===== src/rtl/mem_arbiter.sv =====
// mem_arbiter: round-robin sharing of one single-port memory between CPU and EXT requesters.
// Latency MEM_LAT+1 cycles from grant to ack; optional locked EXT bursts via `MEM_ARB_LOCK_EN (adds ext_lock).
module mem_arbiter #(
  parameter int ADDR_W  = 16,
  parameter int DATA_W  = 16,
  parameter int MEM_LAT = 1
) (
  input  logic              clk,
  input  logic              rst_n,
  input  logic              cpu_req,
  input  logic              cpu_we,
  input  logic [ADDR_W-1:0] cpu_addr,
  input  logic [DATA_W-1:0] cpu_wdata,
  output logic              cpu_ack,
  output logic [DATA_W-1:0] cpu_rdata,
  input  logic              ext_req,
  input  logic              ext_we,
  input  logic [ADDR_W-1:0] ext_addr,
  input  logic [DATA_W-1:0] ext_wdata,
  output logic              ext_ack,
  output logic [DATA_W-1:0] ext_rdata,
`ifdef MEM_ARB_LOCK_EN
  input  logic              ext_lock,
`endif
  output logic [ADDR_W-1:0] mem_addr,
  output logic [DATA_W-1:0] mem_wdata,
  output logic              mem_we,
  output logic              mem_re,
  input  logic [DATA_W-1:0] mem_rdata,
  output logic              busy
);

  typedef enum logic [1:0] {IDLE, ACCESS, RESP} state_t;
  localparam int CW = 3;

  state_t        state;
  logic          owner;       // 0 = CPU, 1 = EXT
  logic          last_owner;
  logic          we_q;
  logic [CW-1:0] cnt;
`ifdef MEM_ARB_LOCK_EN
  logic          lock_q;
`endif

  logic grant_vld;
  logic grant_ext;

  always_comb begin
    grant_vld = cpu_req | ext_req;
    if (cpu_req && ext_req) grant_ext = ~last_owner;
    else                    grant_ext = ext_req;
`ifdef MEM_ARB_LOCK_EN
    if (lock_q && ext_req && ext_lock) grant_ext = 1'b1;
`endif
  end

  always_ff @(posedge clk or negedge rst_n) begin
    if (!rst_n) begin
      state      <= IDLE;
      owner      <= 1'b1;
      last_owner <= 1'b1;
      we_q       <= 1'b0;
      cnt        <= '0;
      mem_addr   <= '0;
      mem_wdata  <= '0;
      mem_we     <= 1'b0;
      mem_re     <= 1'b0;
      busy       <= 1'b0;
      cpu_ack    <= 1'b0;
      ext_ack    <= 1'b0;
      cpu_rdata  <= '0;
      ext_rdata  <= '0;
`ifdef MEM_ARB_LOCK_EN
      lock_q     <= 1'b0;
`endif
    end else begin
      mem_we  <= 1'b0;
      cpu_ack <= 1'b0;
      ext_ack <= 1'b0;
      case (state)
        IDLE: begin
`ifdef MEM_ARB_LOCK_EN
          if (lock_q && !(ext_req && ext_lock)) lock_q <= 1'b0;
`endif
          if (grant_vld) begin
            owner     <= grant_ext;
            we_q      <= grant_ext ? ext_we : cpu_we;
            mem_addr  <= grant_ext ? ext_addr : cpu_addr;
            mem_wdata <= grant_ext ? ext_wdata : cpu_wdata;
            mem_we    <= grant_ext ? ext_we : cpu_we;
            mem_re    <= grant_ext ? ~ext_we : ~cpu_we;
            cnt       <= CW'(MEM_LAT - 1);
            busy      <= 1'b1;
            state     <= ACCESS;
          end
        end
        ACCESS: begin
          if (cnt == '0) begin
            mem_re <= 1'b0;
            if (!we_q) begin
              if (owner) ext_rdata <= mem_rdata;
              else       cpu_rdata <= mem_rdata;
            end
            cpu_ack <= ~owner;
            ext_ack <= owner;
            state   <= RESP;
          end else begin
            cnt <= cnt - 1'b1;
          end
        end
        RESP: begin
          last_owner <= owner;
          busy       <= 1'b0;
`ifdef MEM_ARB_LOCK_EN
          lock_q     <= owner & ext_lock;
`endif
          state      <= IDLE;
        end
        default: state <= IDLE;
      endcase
    end
  end

endmodule


===== config.mk =====
export PLATFORM = asap7
export DESIGN_NAME = mem_arbiter
export DESIGN_NICKNAME = d
export VERILOG_FILES = /design/src/rtl/mem_arbiter.sv
export SDC_FILE = /design/constraint.sdc
export NUM_CORES = 1
export LEC_CHECK = 0
export BUFFER_PORTS_ARGS = -buffer_cell BUFx2_ASAP7_75t_R
export CAP_MARGIN = 20
export CORE_MARGIN = 3
export CORE_UTILIZATION = 49
export CORNER = BC
export CTS_CLUSTER_SIZE = 24
export DETAILED_ROUTE_END_ITERATION = 16
export PLACE_DENSITY_LB_ADDON = 0.2
export SLEW_MARGIN = 10
export SYNTH_ARGS = -nofsm -noshare
export SYNTH_HDL_FRONTEND = slang
export SYNTH_SLANG_ARGS = --single-unit

===== constraint.sdc =====
# times in ps, capacitances in fF
create_clock -name clk -period 195 [get_ports clk]
set_input_delay 29.25 -clock clk [delete_from_list [all_inputs] [get_ports clk]]
set_output_delay 29.25 -clock clk [all_outputs]
set_load 2 [all_outputs]

# Word level (Yosys, flattened, before mapping)
# Cells that the tools add are included.
# Widths: inputs -> output; s select.
[word_totals] ff_bits=77 output_inout_bits=69 inputBits=86 elab_cells=60
[classes] mux=22 n_bitwise=6 add_sub_neg=1 eq_ne=5 n_reduce_logical=12
[ops] operator="$mux 16" n=2
[ops] operator="$mux 1" n=12
[ops] operator="$reduce_and 4->1" n=2
[ops] operator="$mux 3" n=2
[ops] operator="$ne 2x2->1 const B" n=3
[ops] operator="$pmux 3 s2" n=1
[ops] operator="$reduce_and 2->1" n=3
[ops] operator="$reduce_and 3->1" n=2
[ops] operator="$not 1->1" n=5
[ops] operator="$mux 2" n=2
[ops] operator="$pmux 1 s2" n=2
[ops] operator="$pmux 2 s2" n=1
[ops] operator="$reduce_bool 2->1" n=2
[ops] operator="$logic_not 3->1" n=1
[ops] operator="$sub 3x1->3 const B" n=1
[ops] operator="$eq 2x1->1 const B" n=1
[ops] operator="$eq 2x2->1 const B" n=1
[ops] operator="$logic_not 2->1" n=1
[ops] operator="$logic_and 1x1->1" n=1
[ops] operator="$or 1x1->1" n=1

# Logic depth before layout (Yosys ltp)
# Gate-level depths: netlist of the first run.
[depth] ltp_word=5 ltp_mapped=6 depth_no_buf=4

# Least setup slack after synthesis of the first run
# No wires, ideal clock.
[synth_timing] path_kind="reg2reg" start="register cnt[0]" end="register cpu_rdata[10]" stages_incl_launch_ff=7 required_ps=180.4 setup_time_ps=14.6 n_path_buf=2 synth_period_minus_slack_ps=175.7 slack_ps=19.3 arrival_time_ps=161.1 cell_sequence="DFFASRHQNx1 NAND3x2 OR5x1 BUFx6f BUFx6f NAND2x1 OA21x2"
[synth_via] elab_chain_cells=2
[synth_rtl] item="start: declaration" line_no="40" rtl="logic [CW-1:0] cnt;"
[synth_rtl] item="start signal: assignment" line_no="92" rtl="cnt <= CW'(MEM_LAT - 1);"
[synth_rtl] item="start signal: assignment" line_no="108" rtl="cnt <= cnt - 1'b1;"
[synth_rtl] item="$logic_not 3->1" line_no="98" rtl="if (cnt == '0) begin"
[synth_rtl] item="$reduce_and 4->1 (no line)"
[synth_rtl] item="end signal: assignment" line_no="102" rtl="else cpu_rdata <= mem_rdata;"
[synth_rtl] item="end: declaration" line_no="15" rtl="output logic [DATA_W-1:0] cpu_rdata,"
# No other way between the ends.
# A chain may end at the register's enable or synchronous reset.

# Worst setup path after layout of the first run
[layout_timing] start="register cnt[1]" end="register ext_rdata[7]"
[layout_via] elab_chain_cells=2
[layout_rtl] item="$logic_not 3->1" line_no="98"
[layout_rtl] item="$reduce_and 4->1 (no line)"
[layout_rtl] item="end signal: assignment" line_no="101" rtl="if (owner) ext_rdata <= mem_rdata;"
[layout_rtl] item="end: declaration" line_no="21" rtl="output logic [DATA_W-1:0] ext_rdata,"
# No other way between the ends.

==> results of run 1 <==
-- worst min-delay path, cell delays in order --
cell and delay, ps:
BUFx2 10, BUFx2 13, OA21x2 16
-- kinds of logic after synthesis --
| kind of cell | Yosys count | synth area share (%) |
|---|---|---|
| and+or+nand+nor | 83 | 13.72 |
| buffers and inverters | 99 | 10.38 |
| DFF | 77 | 53.15 |
| AOI/OAI and AO/OA | 112 | 22.67 |
| other | 1 | 0.07964 |
-- per-stage QoR --
stage / utilization, % / hold slack, ps
finish: 68.08 / 6.577
global route: 68.08 / 2.364
CTS: 68.08 / 4.662
detailed placement: 65.30 / 46.94
global placement: 65.30 / 46.87
floorplan: - / 3.458
-- worst paths after layout --
| check | slack [ps] | depth (start not counted) | from | to |
|---|---|---|---|---|
| worst max-delay path | 13 | 5 | cnt[1]$_DFFE_PN0P_ | ext_rdata[7]$_DFFE_PN0P_ |
| worst min-delay path | 7 | 3 | mem_rdata[14] | cpu_rdata[14]$_DFFE_PN0P_ |
| worst max register to register | 13 | 5 | cnt[1]$_DFFE_PN0P_ | ext_rdata[7]$_DFFE_PN0P_ |
| worst min register to register | 45 | 1 | owner$_DFFE_PN1P_ | cpu_ack$_DFF_PN0_ |
| max in group asynchronous | 125 | 3 | rst_n | cpu_rdata[13]$_DFFE_PN0P_ |
| min in group asynchronous | 14 | 2 | rst_n | mem_wdata[3]$_DFFE_PN0P_ |
-- power by group through the flow --
| stage | clock network, uW | logic (uW) | registers [uW] |
|---|---|---|---|
| 2_1_floorplan | 0 | 1300 | 1240 |
| 4_1_cts | 398 | 1770 | 1230 |
| 3_5_place_dp | 0 | 1760 | 1250 |
| 3_3_place_gp | 0 | 1740 | 1250 |
| 6_report | 393 | 1740 | 1230 |
| 5_1_grt | 416 | 1850 | 1250 |
-- Yosys cell counts, types with 3 or more instances --
cell type | number | area share [%]
DFFASRHQNx1 | 77 | 53
INVx1 | 77 | 6.1
OA21x2 | 38 | 7.1
AND2x2 | 36 | 5.7
NAND2x1 | 36 | 5.7
AO21x1 | 35 | 5.6
OA22x2 | 32 | 8.5
BUFx2 | 12 | 1.6
BUFx3 | 4 | 0.64
BUFx6f | 4 | 1.1
AND3x1 | 3 | 0.48
-- sequential cells by signal (all words and copies together) (netlist names) --
name,cells
cpu_rdata,16
ext_rdata,16
mem_addr,16
mem_wdata,16
cnt,3
state,2
busy,1
cpu_ack,1
ext_ack,1
last_owner,1
mem_re,1
mem_we,1
owner,1
we_q,1
-- cell type report --
class                           count  area, um2  share of cell area, %
Clock buffer                       14      1.545                  2.101
Clock inverter                      2     0.1458                 0.1982
Inverter                           77      3.368                  4.579
Multi-Input combinational cell    195      19.99                  27.18
Sequential cell                    77      29.19                  39.68
Tap cell                           76      2.216                  3.013
Tie cell                           77      3.368                  4.579
Timing Repair Buffer              183      13.73                  18.67
-- routing by layer --
metal  vias to the layer above  GRT usage, %  routed length (um)
M2                        2204         12.20                 462
M6                           0             0                   0
M7                           -             0                   0
M5                           2         5.682                 217
M1                        1600             -                   -
M3                         298         10.58                 592
M4                         147         4.662                 240
==> reports/metrics.yaml, run 1 <==
status: "finished clean"
path_class: "flop to flop"
crit_required_ps: 230
ant_nets: 0
cts_root_buffer: "BUFx2"
internal-power_uw: 2162
critPathMaxFanout: 32
boundaryPins: 155
path_clk_slew_ps: 27
yosysWarnings: 1
routedWlPerCell_um: 2.158
hold_viol: 0
finalSetupViolations: 0
clock_path_buffers: 2
grt_max_degree: 34
p_leak_uw: 0.03421
comb_power_share_pct: 51.8
critPathTopFamily: "simple AND/OR/NAND/NOR gates"
max_stage_delay_ps: 58
finalPower_uw: 3367
dp_slack_ps: 22.05
syn_inst: 372
startpoint_type: "flop"
final.setup.tns_ps: 0
min_path_type: "input port to flop"
netSwitchingFraction_pct: 35.78
die_height_um: 16.59
clock_latency_ps: 47
postCtsSetupBuffers: 0
fin_worst_skew_ps: 3.750
fin_crit_sh_pct: 93.49
nFillCells: 574
ctsHoldBuffers: 18
yosysUniqueCellTypes: 23
path_buf_inv: 1
period_needed_ps: 182.3
dieArea_um2: 275.1
htree_levels: 3
power.density_nw_per_um2: 45780
vdd_drop_max_uv: 16500
core-area_um2: 108.0
max_freq_mhz: 5485
hpwlAfterDp_um: 1211
overflow: 0
maxSlewHeadroom_pct: 61.72
slew_violations: 0
gp_congestion: 0.5428
grt.total_usage_pct: 6.589
drv_cap: 0
avgSynthCellArea_um2: 0.1476
finalInstanceArea_um2: 73.56
fin_cells: 701
initial_core_util_pct: 50.84
nets: 706
grt_pass1_wl_um: 2306
rsz0062_at_grt: "false"
placed_area_um2: 70.55
tritoncts: "done"
syn_area_um2: 54.92
synth_seq_area_share_pct: 53.15
dpl.cell_count: 667
power_frac_seq_pct: 36.6
port_buffers: 154
cp-end-kind: "flop"
pwr-share-clk_pct: 11.7
final_common_cell: "BUFx2"
p_sw_uw: 1205
synthArstFlopShare_pct: 100.0
drive_above_1_share_pct: 49.28
grt_pass1_vias: 4067
crit_slowest_cell: "DFFASRHQNx1"
dr.pass1.iters: 2
cts_buffers: 9
syn_to_final_growth_pct: 33.93
synth-seq-cells: 77
final_cell_mix: "182 x BUFx2, 77 x INVx1, 77 x DFFASRHQNx1, 77 x TIEHIx1, 38 x OA21x2"
clkSinkCount: 77
dominantRegCellSynth: "DFFASRHQNx1"
ctsResizeCount: 0
wl_um: 1513
finalWorstSetupSlack_ps: 12.69
initialDrtViolationCount: 120
arrival_ps: 217
diodes: 0
via_per_inst: 6.064
vias: 4251
cp_cell_sequence: "NAND3x2 > OR5x1 > BUFx6f > NAND2x1 > OA21x2"
worst_pin_slew_ps: 122.5
dieWidth_um: 16.59
route.detailed.drc: 0
rows: 38
Note: power is estimated with default switching activity, not from simulation.
==> inputs of run 2 (changes only) <==
--- a/config.mk
+++ b/config.mk
@@ -7,11 +7,14 @@
 export LEC_CHECK = 0
 export BUFFER_PORTS_ARGS = -buffer_cell BUFx2_ASAP7_75t_R
 export CAP_MARGIN = 20
+export CELL_PAD_IN_SITES_DETAIL_PLACEMENT = 1
+export CELL_PAD_IN_SITES_GLOBAL_PLACEMENT = 2
 export CORE_MARGIN = 3
-export CORE_UTILIZATION = 49
+export CORE_UTILIZATION = 32
 export CORNER = BC
 export CTS_CLUSTER_SIZE = 24
 export DETAILED_ROUTE_END_ITERATION = 16
+export GPL_ROUTABILITY_DRIVEN = 0
 export PLACE_DENSITY_LB_ADDON = 0.2
 export SLEW_MARGIN = 10
 export SYNTH_ARGS = -nofsm -noshare
==> run 2 against run 1 <==
Core utilization shrank 23 points. Via count decreased by 0.52%. First-iteration DRC count fell by 31%. Fmax is 1.2% higher. Clock skew decreased by 0.78 ps. Critical endpoint is now ext_rdata[10]$_DFFE_PN0P_. Count of clock-buffer cells in the layout decreased by 2. Wire length is 11% higher. Register-to-register slack improved by 2 ps. Power increased by 0.59%. Cell count grew 3.3%. Die area is 33% higher. Sequential power barely moved.
==> reports/metrics.yaml, run 2 (synthesized netlist as in run 1, its figures left out) <==
wl_m4_um: 235  # -2.1%
finalPower_uw: 3387  # +0.59%
hp-start: "cpu_we"
dieWidth_um: 19.10  # +15%
m2Wirelength_um: 560  # +21%
ant_nets: 0  # unchanged
critPathTopFamily: "flip-flops"
cts_buffers: 9  # unchanged
wl_um: 1682  # +11%
cts_root_buffer: "BUFx4"
htree_levels: 3  # unchanged
hold_path_depth: 3  # unchanged
arrival_ps: 215  # -2 ps
power.density_nw_per_um2: 45370  # -0.89%
path_clk_slew_ps: 18  # -9 ps
route.detailed.drc: 0  # unchanged
netSwitchingFraction_pct: 36.18  # +0.40 points
path_buf_inv: 2  # +1
vias: 4229  # -0.52%
hold_viol: 0  # unchanged
comb_power_share_pct: 52.7  # +0.9 points
path_class: "flop to flop"
diodes: 0  # unchanged
critPathMaxFanout: 32  # unchanged
drv_cap: 0  # unchanged
routedWlPerCell_um: 2.323  # +7.6%
startpoint_type: "flop"
final.setup.tns_ps: 0  # unchanged
drive_above_1_share_pct: 49.68  # +0.40 points
clkSinkCount: 77  # unchanged
initial_core_util_pct: 33.12  # -18 points
grt_pass1_vias: 4171  # +2.6%
boundaryPins: 155  # unchanged
final_common_cell: "BUFx2"
cp_cell_sequence: "INVx1 > OR5x1 > BUFx6f > NAND2x1 > OA21x2"
period_needed_ps: 180.2  # -2.133 ps
dieArea_um2: 364.8  # +33%
rr_startpoint: "state[1]$_DFFE_PN0P_"
min_path_type: "input port to flop"
clock_latency_ps: 47  # about the same
pwr-share-clk_pct: 10.8  # -0.9 points
cp-end-kind: "flop"
fin_worst_skew_ps: 2.965  # -0.7845 ps
vdd_drop_max_uv: 7421  # -55%
worst_pin_slew_ps: 100.9  # -21.62 ps
clock_path_buffers: 2  # unchanged
worstSetupStartpoint: "state[1]$_DFFE_PN0P_"
status: "finished clean"
port_buffers: 154  # unchanged
die_height_um: 19.10  # +15%
final_cell_mix: "174 x BUFx2, 77 x INVx1, 77 x DFFASRHQNx1, 77 x TIEHIx1, 38 x OA21x2"
dr.pass1.iters: 3  # +1
hpwlAfterDp_um: 1358  # +12%
hold_end: "mem_re$_DFFE_PN0P_"
rsz0062_at_grt: "false"
overflow: 0  # unchanged
core-area_um2: 165.8  # +53%
rows: 47  # +24%
syn_to_final_growth_pct: 35.92
max_stage_delay_ps: 52  # -6 ps
initialDrtViolationCount: 83  # -31%
r2r_setup_slack_ps: 15  # +2 ps
finalSetupViolations: 0  # unchanged
r2r_end: "ext_rdata[10]$_DFFE_PN0P_"
crit_required_ps: 230  # about the same
nets: 712  # +0.85%
maxSlewHeadroom_pct: 68.47  # +6.8 points
grt_pass1_wl_um: 2464  # +6.9%
wl_m3_um: 674  # +14%
internal-power_uw: 2161  # about the same
ff2ff_path_depth: 5  # unchanged
crit_slowest_cell: "DFFASRHQNx1"
via_per_inst: 5.841  # -3.7%
tritoncts: "done"
slew_violations: 0  # unchanged
grt_max_degree: 34  # unchanged
p_leak_uw: 0.03479  # +1.7%
fin_crit_sh_pct: 92.40  # -1.1 points
p_sw_uw: 1226  # +1.7%
power_frac_seq_pct: 36.5  # about the same
max_freq_mhz: 5550  # +1.2%
grt.total_usage_pct: 5.501  # -1.1 points
run 2: cell count changes in the layout (fill, tap and decap cells not counted), sizes merged:
cell  change
BUF       +4
INV       +1
run 2: layout make-up:
cell class / count / area, um2
tie cells: 77 / 3.368
multi-input cells: 195 / 19.99
clock inverters: 3 / 0.2624
flip-flops and latches: 77 / 29.19
repair buffers: 189 / 14.49
clock buffers: 12 / 1.239
well taps: 94 / 2.741
inverters: 77 / 3.368
fillers: 1143 / 91.18
run 2: tightest hold or removal path, delay by kind of cell:
kind / cells / cell delay, ps
AOI/OAI and AO/OA: 2 / 24
buffers and inverters: 1 / 10
run 2: worst max path at each step:
stage                           endpoint  slack (ps)  cells after the start
2_1_floorplan  cpu_rdata[10]$_DFFE_PN0P_          19                      6
3_3_place_gp    ext_rdata[2]$_DFFE_PN0P_          23                      5
3_5_place_dp    ext_rdata[2]$_DFFE_PN0P_          22                      5
4_1_cts         cpu_rdata[8]$_DFFE_PN0P_          18                      5
5_1_grt         ext_rdata[7]$_DFFE_PN0P_          10                      5
6_report       ext_rdata[10]$_DFFE_PN0P_          15                      5
run 2: repair_timing:
action / CTS / global route
hold endpoints to repair: 52 / 1
setup buffers: 0 / 0
resized for setup: 0 / 0
hold buffers: 17 / 1
run 2: routing by layer:
layer	GRT usage, %	part of all wire [%]	vias to the layer above
M1	-	-	1612
M2	9.980	33	2240
M3	9.147	40	243
M4	4.092	14	130
M5	4.353	13	4
M6	0	0	0
M7	0	0	-
run 2: power by group through the flow:
stage / Clock [uW] / Sequential (uW) / Combinational, uW
6_report: 365 / 1240 / 1780
5_1_grt: 394 / 1250 / 1890
4_1_cts: 376 / 1240 / 1820
3_5_place_dp: 0 / 1260 / 1810
3_3_place_gp: 0 / 1260 / 1790
2_1_floorplan: 0 / 1240 / 1300
run 2: through the flow:
step                worst slack (ps)  hold WS (ps)  cell area, um2  utilization [%]  cells
floorplan                      19.27         3.458           58.25                -    448
global placement               23.08         44.20           71.84            43.32    691
detailed placement             22.15         43.51           71.84            43.32    691
CTS                            17.55        0.9631           74.58            44.97    723
global route                   10.04        0.3674           74.65            45.01    724
finish                         14.82         3.447           74.65            45.01    724
==> inputs of run 3 (changes only) <==
--- a/config.mk
+++ b/config.mk
@@ -15,6 +15,7 @@
 export CTS_CLUSTER_SIZE = 24
 export DETAILED_ROUTE_END_ITERATION = 16
 export GPL_ROUTABILITY_DRIVEN = 0
+export GPL_TIMING_DRIVEN = 0
 export PLACE_DENSITY_LB_ADDON = 0.2
 export SLEW_MARGIN = 10
 export SYNTH_ARGS = -nofsm -noshare
==> constraint.sdc (replaced) <==
# times in ps, capacitances in fF
create_clock -name clk -period 180 [get_ports clk]
set_input_delay 27 -clock clk [delete_from_list [all_inputs] [get_ports clk]]
set_output_delay 27 -clock clk [all_outputs]
set_load 2 [all_outputs]
==> run 3 against run 2 <==
Cell area grew 2.6%. Critical path depth grew 1. Wire length grew 3.5%. Largest cell class unchanged. Largest power group unchanged.
==> reports/metrics.yaml, run 3 (synthesized netlist as in run 1, its figures left out) <==
hold_path_depth: 3  # unchanged
cp-end-kind: "flop"
grt_pass1_wl_um: 2545  # +3.3%
grt.total_usage_pct: 5.732  # +0.23 points
die_height_um: 19.10  # unchanged
port_buffers: 154  # unchanged
core-area_um2: 165.8  # unchanged
crit_end: "cpu_rdata[9]$_DFFE_PN0P_"
via_per_inst: 5.819  # -0.38%
dr.pass1.iters: 4  # +1
arrival_ps: 211  # -3 ps
wl_um: 1741  # +3.5%
route.detailed.drc: 0  # unchanged
htree_levels: 3  # unchanged
r2r_setup_slack_ps: 3  # -12 ps
syn_to_final_growth_pct: 39.45
nets: 728  # +2.2%
fin_crit_sh_pct: 98.25  # +5.9 points
worstSetupStartpoint: "state[1]$_DFFE_PN0P_"
placed_area_um2: 72.86  # +1.4%
critPathMaxFanout: 10  # -69%
min_path_type: "input port to flop"
fin_cells: 741  # +2.3%
maxSlewHeadroom_pct: 69.91  # +1.4 points
period_needed_ps: 176.9  # -3.327 ps
ff2ff_path_depth: 6  # +1
crit_slowest_cell: "DFFASRHQNx1"
boundaryPins: 155  # unchanged
wl_m3_um: 716  # +6.2%
initial_core_util_pct: 33.12  # unchanged
finalPower_uw: 3746  # +11%
drive_above_1_share_pct: 51.16  # +1.5 points
finalInstanceArea_um2: 76.59  # +2.6%
finalWorstSetupSlack_ps: 3.149  # -11.67 ps
hp-start: "mem_rdata[5]"
dieArea_um2: 364.8  # unchanged
diodes: 0  # unchanged
status: "finished clean"
hold_viol: 0  # unchanged
rr_startpoint: "state[1]$_DFFE_PN0P_"
path_clk_slew_ps: 19  # about the same
tritoncts: "done"
max_freq_mhz: 5654  # +1.9%
grt_max_degree: 34  # unchanged
slew_violations: 0  # unchanged
initialDrtViolationCount: 54  # -35%
worst_pin_slew_ps: 96.29  # -4.593 ps
m2Wirelength_um: 575  # +2.7%
dpl.cell_count: 698  # +1.0%
finalSetupViolations: 0  # unchanged
ant_nets: 0  # unchanged
clkSinkCount: 77  # unchanged
cp_cell_sequence: "INVx1 > OR5x1 > BUFx6f > BUFx6f > NAND2x1 > OA21x2"
utilization_pct: 46.18  # +1.2 points
path_class: "flop to flop"
wl_m4_um: 235  # unchanged
vias: 4312  # +2.0%
clock_path_buffers: 2  # unchanged
dieWidth_um: 19.10  # unchanged
hpwlAfterDp_um: 1413  # +4.1%
overflow: 0  # unchanged
drv_cap: 0  # unchanged
grt_pass1_vias: 4345  # +4.2%
rows: 47  # unchanged
max_stage_delay_ps: 50  # -2 ps
cts_root_buffer: "BUFx4"
final_cell_mix: "185 x BUFx2, 77 x INVx1, 77 x DFFASRHQNx1, 77 x TIEHIx1, 38 x OA21x2"
fin_worst_skew_ps: 2.801  # -0.1638 ps
final_common_cell: "BUFx2"
clock_latency_ps: 48  # about the same
cp_common_cell: "BUFx6f"
cts_buffers: 9  # unchanged
dp_slack_ps: -5.634  # -27.79 ps
r2r_end: "cpu_rdata[9]$_DFFE_PN0P_"
crit_required_ps: 215  # -15 ps
p_leak_uw: 0.03752  # +7.9%
power.density_nw_per_um2: 48910  # +7.8%
routedWlPerCell_um: 2.350  # +1.1%
vdd_drop_max_uv: 8426  # +14%
startpoint_type: "flop"
-- run 3: cell types whose count changed in the layout (fill, tap and decap cells not counted), moves of 2 or more --
cell     previous run  this run
INVx3               1         6
BUFx2             174       185
BUFx12f             0         2
BUFx6f              8         4
BUFx3               9        12
BUFx16f             0         2
-- run 3: routing by layer --
metal	up-vias	share of wire [%]	track usage, %
M6	0	0	0
M3	246	41	9.998
M1	1644	-	-
M4	131	13	4.166
M7	-	0	0
M2	2287	33	10.00
M5	4	12	4.462
-- run 3: worst max-delay path: cells and delay by family (launching register included) --
kind	cells	cell delay, ps
compound gates	1	16
buf+inv	3	49
flops	1	50
simple gates	2	45
-- run 3: power breakdown --
group          switching, uW  internal (uW)  total, uW
Combinational            938           1060       2000
Clock                    237            174        411
Sequential               184           1150       1330
-- run 3: area by class of cell --
cell class | count | area [um2]
sequential | 77 | 29.19
tap | 94 | 2.741
clock inverter | 6 | 0.4374
clock buffer | 10 | 1.152
multi-input combinational | 195 | 20.05
inverter | 77 | 3.368
timing repair buffer | 183 | 13.94
fill | 1144 | 89.24
tie | 77 | 3.368
buffer | 22 | 2.347
-- run 3: worst min path at each step --
stage | to
global placement | cpu_ack$_DFF_PN0_
detailed placement | mem_wdata[12]$_DFFE_PN0P_
global route | cpu_rdata[3]$_DFFE_PN0P_
CTS | cpu_rdata[2]$_DFFE_PN0P_
finish | cpu_rdata[5]$_DFFE_PN0P_
floorplan | last_owner$_DFFE_PN1P_
-- run 3: metrics by stage --
| stage | hold WS (ps) | TNS, ps |
|---|---|---|
| 6_report | 4.035 | 0 |
| 3_5_place_dp | 41.32 | -110.5 |
| 5_1_grt | 1.484 | -0.1464 |
| 2_1_floorplan | 1.208 | 0 |
| 3_3_place_gp | 44.52 | -101.0 |
| 4_1_cts | 1.738 | 0 |
-- run 3: repair_timing --
| action | CTS | global route |
|---|---|---|
| hold endpoints to repair | 56 | 0 |
| gates cloned | 0 | 0 |
| gates resized for setup | 0 | 2 |
| setup buffers | 4 | 3 |
| endpoints found under the setup margin | 56 | 34 |
| pin swaps | 1 | 1 |
| hold buffers | 20 | 0 |
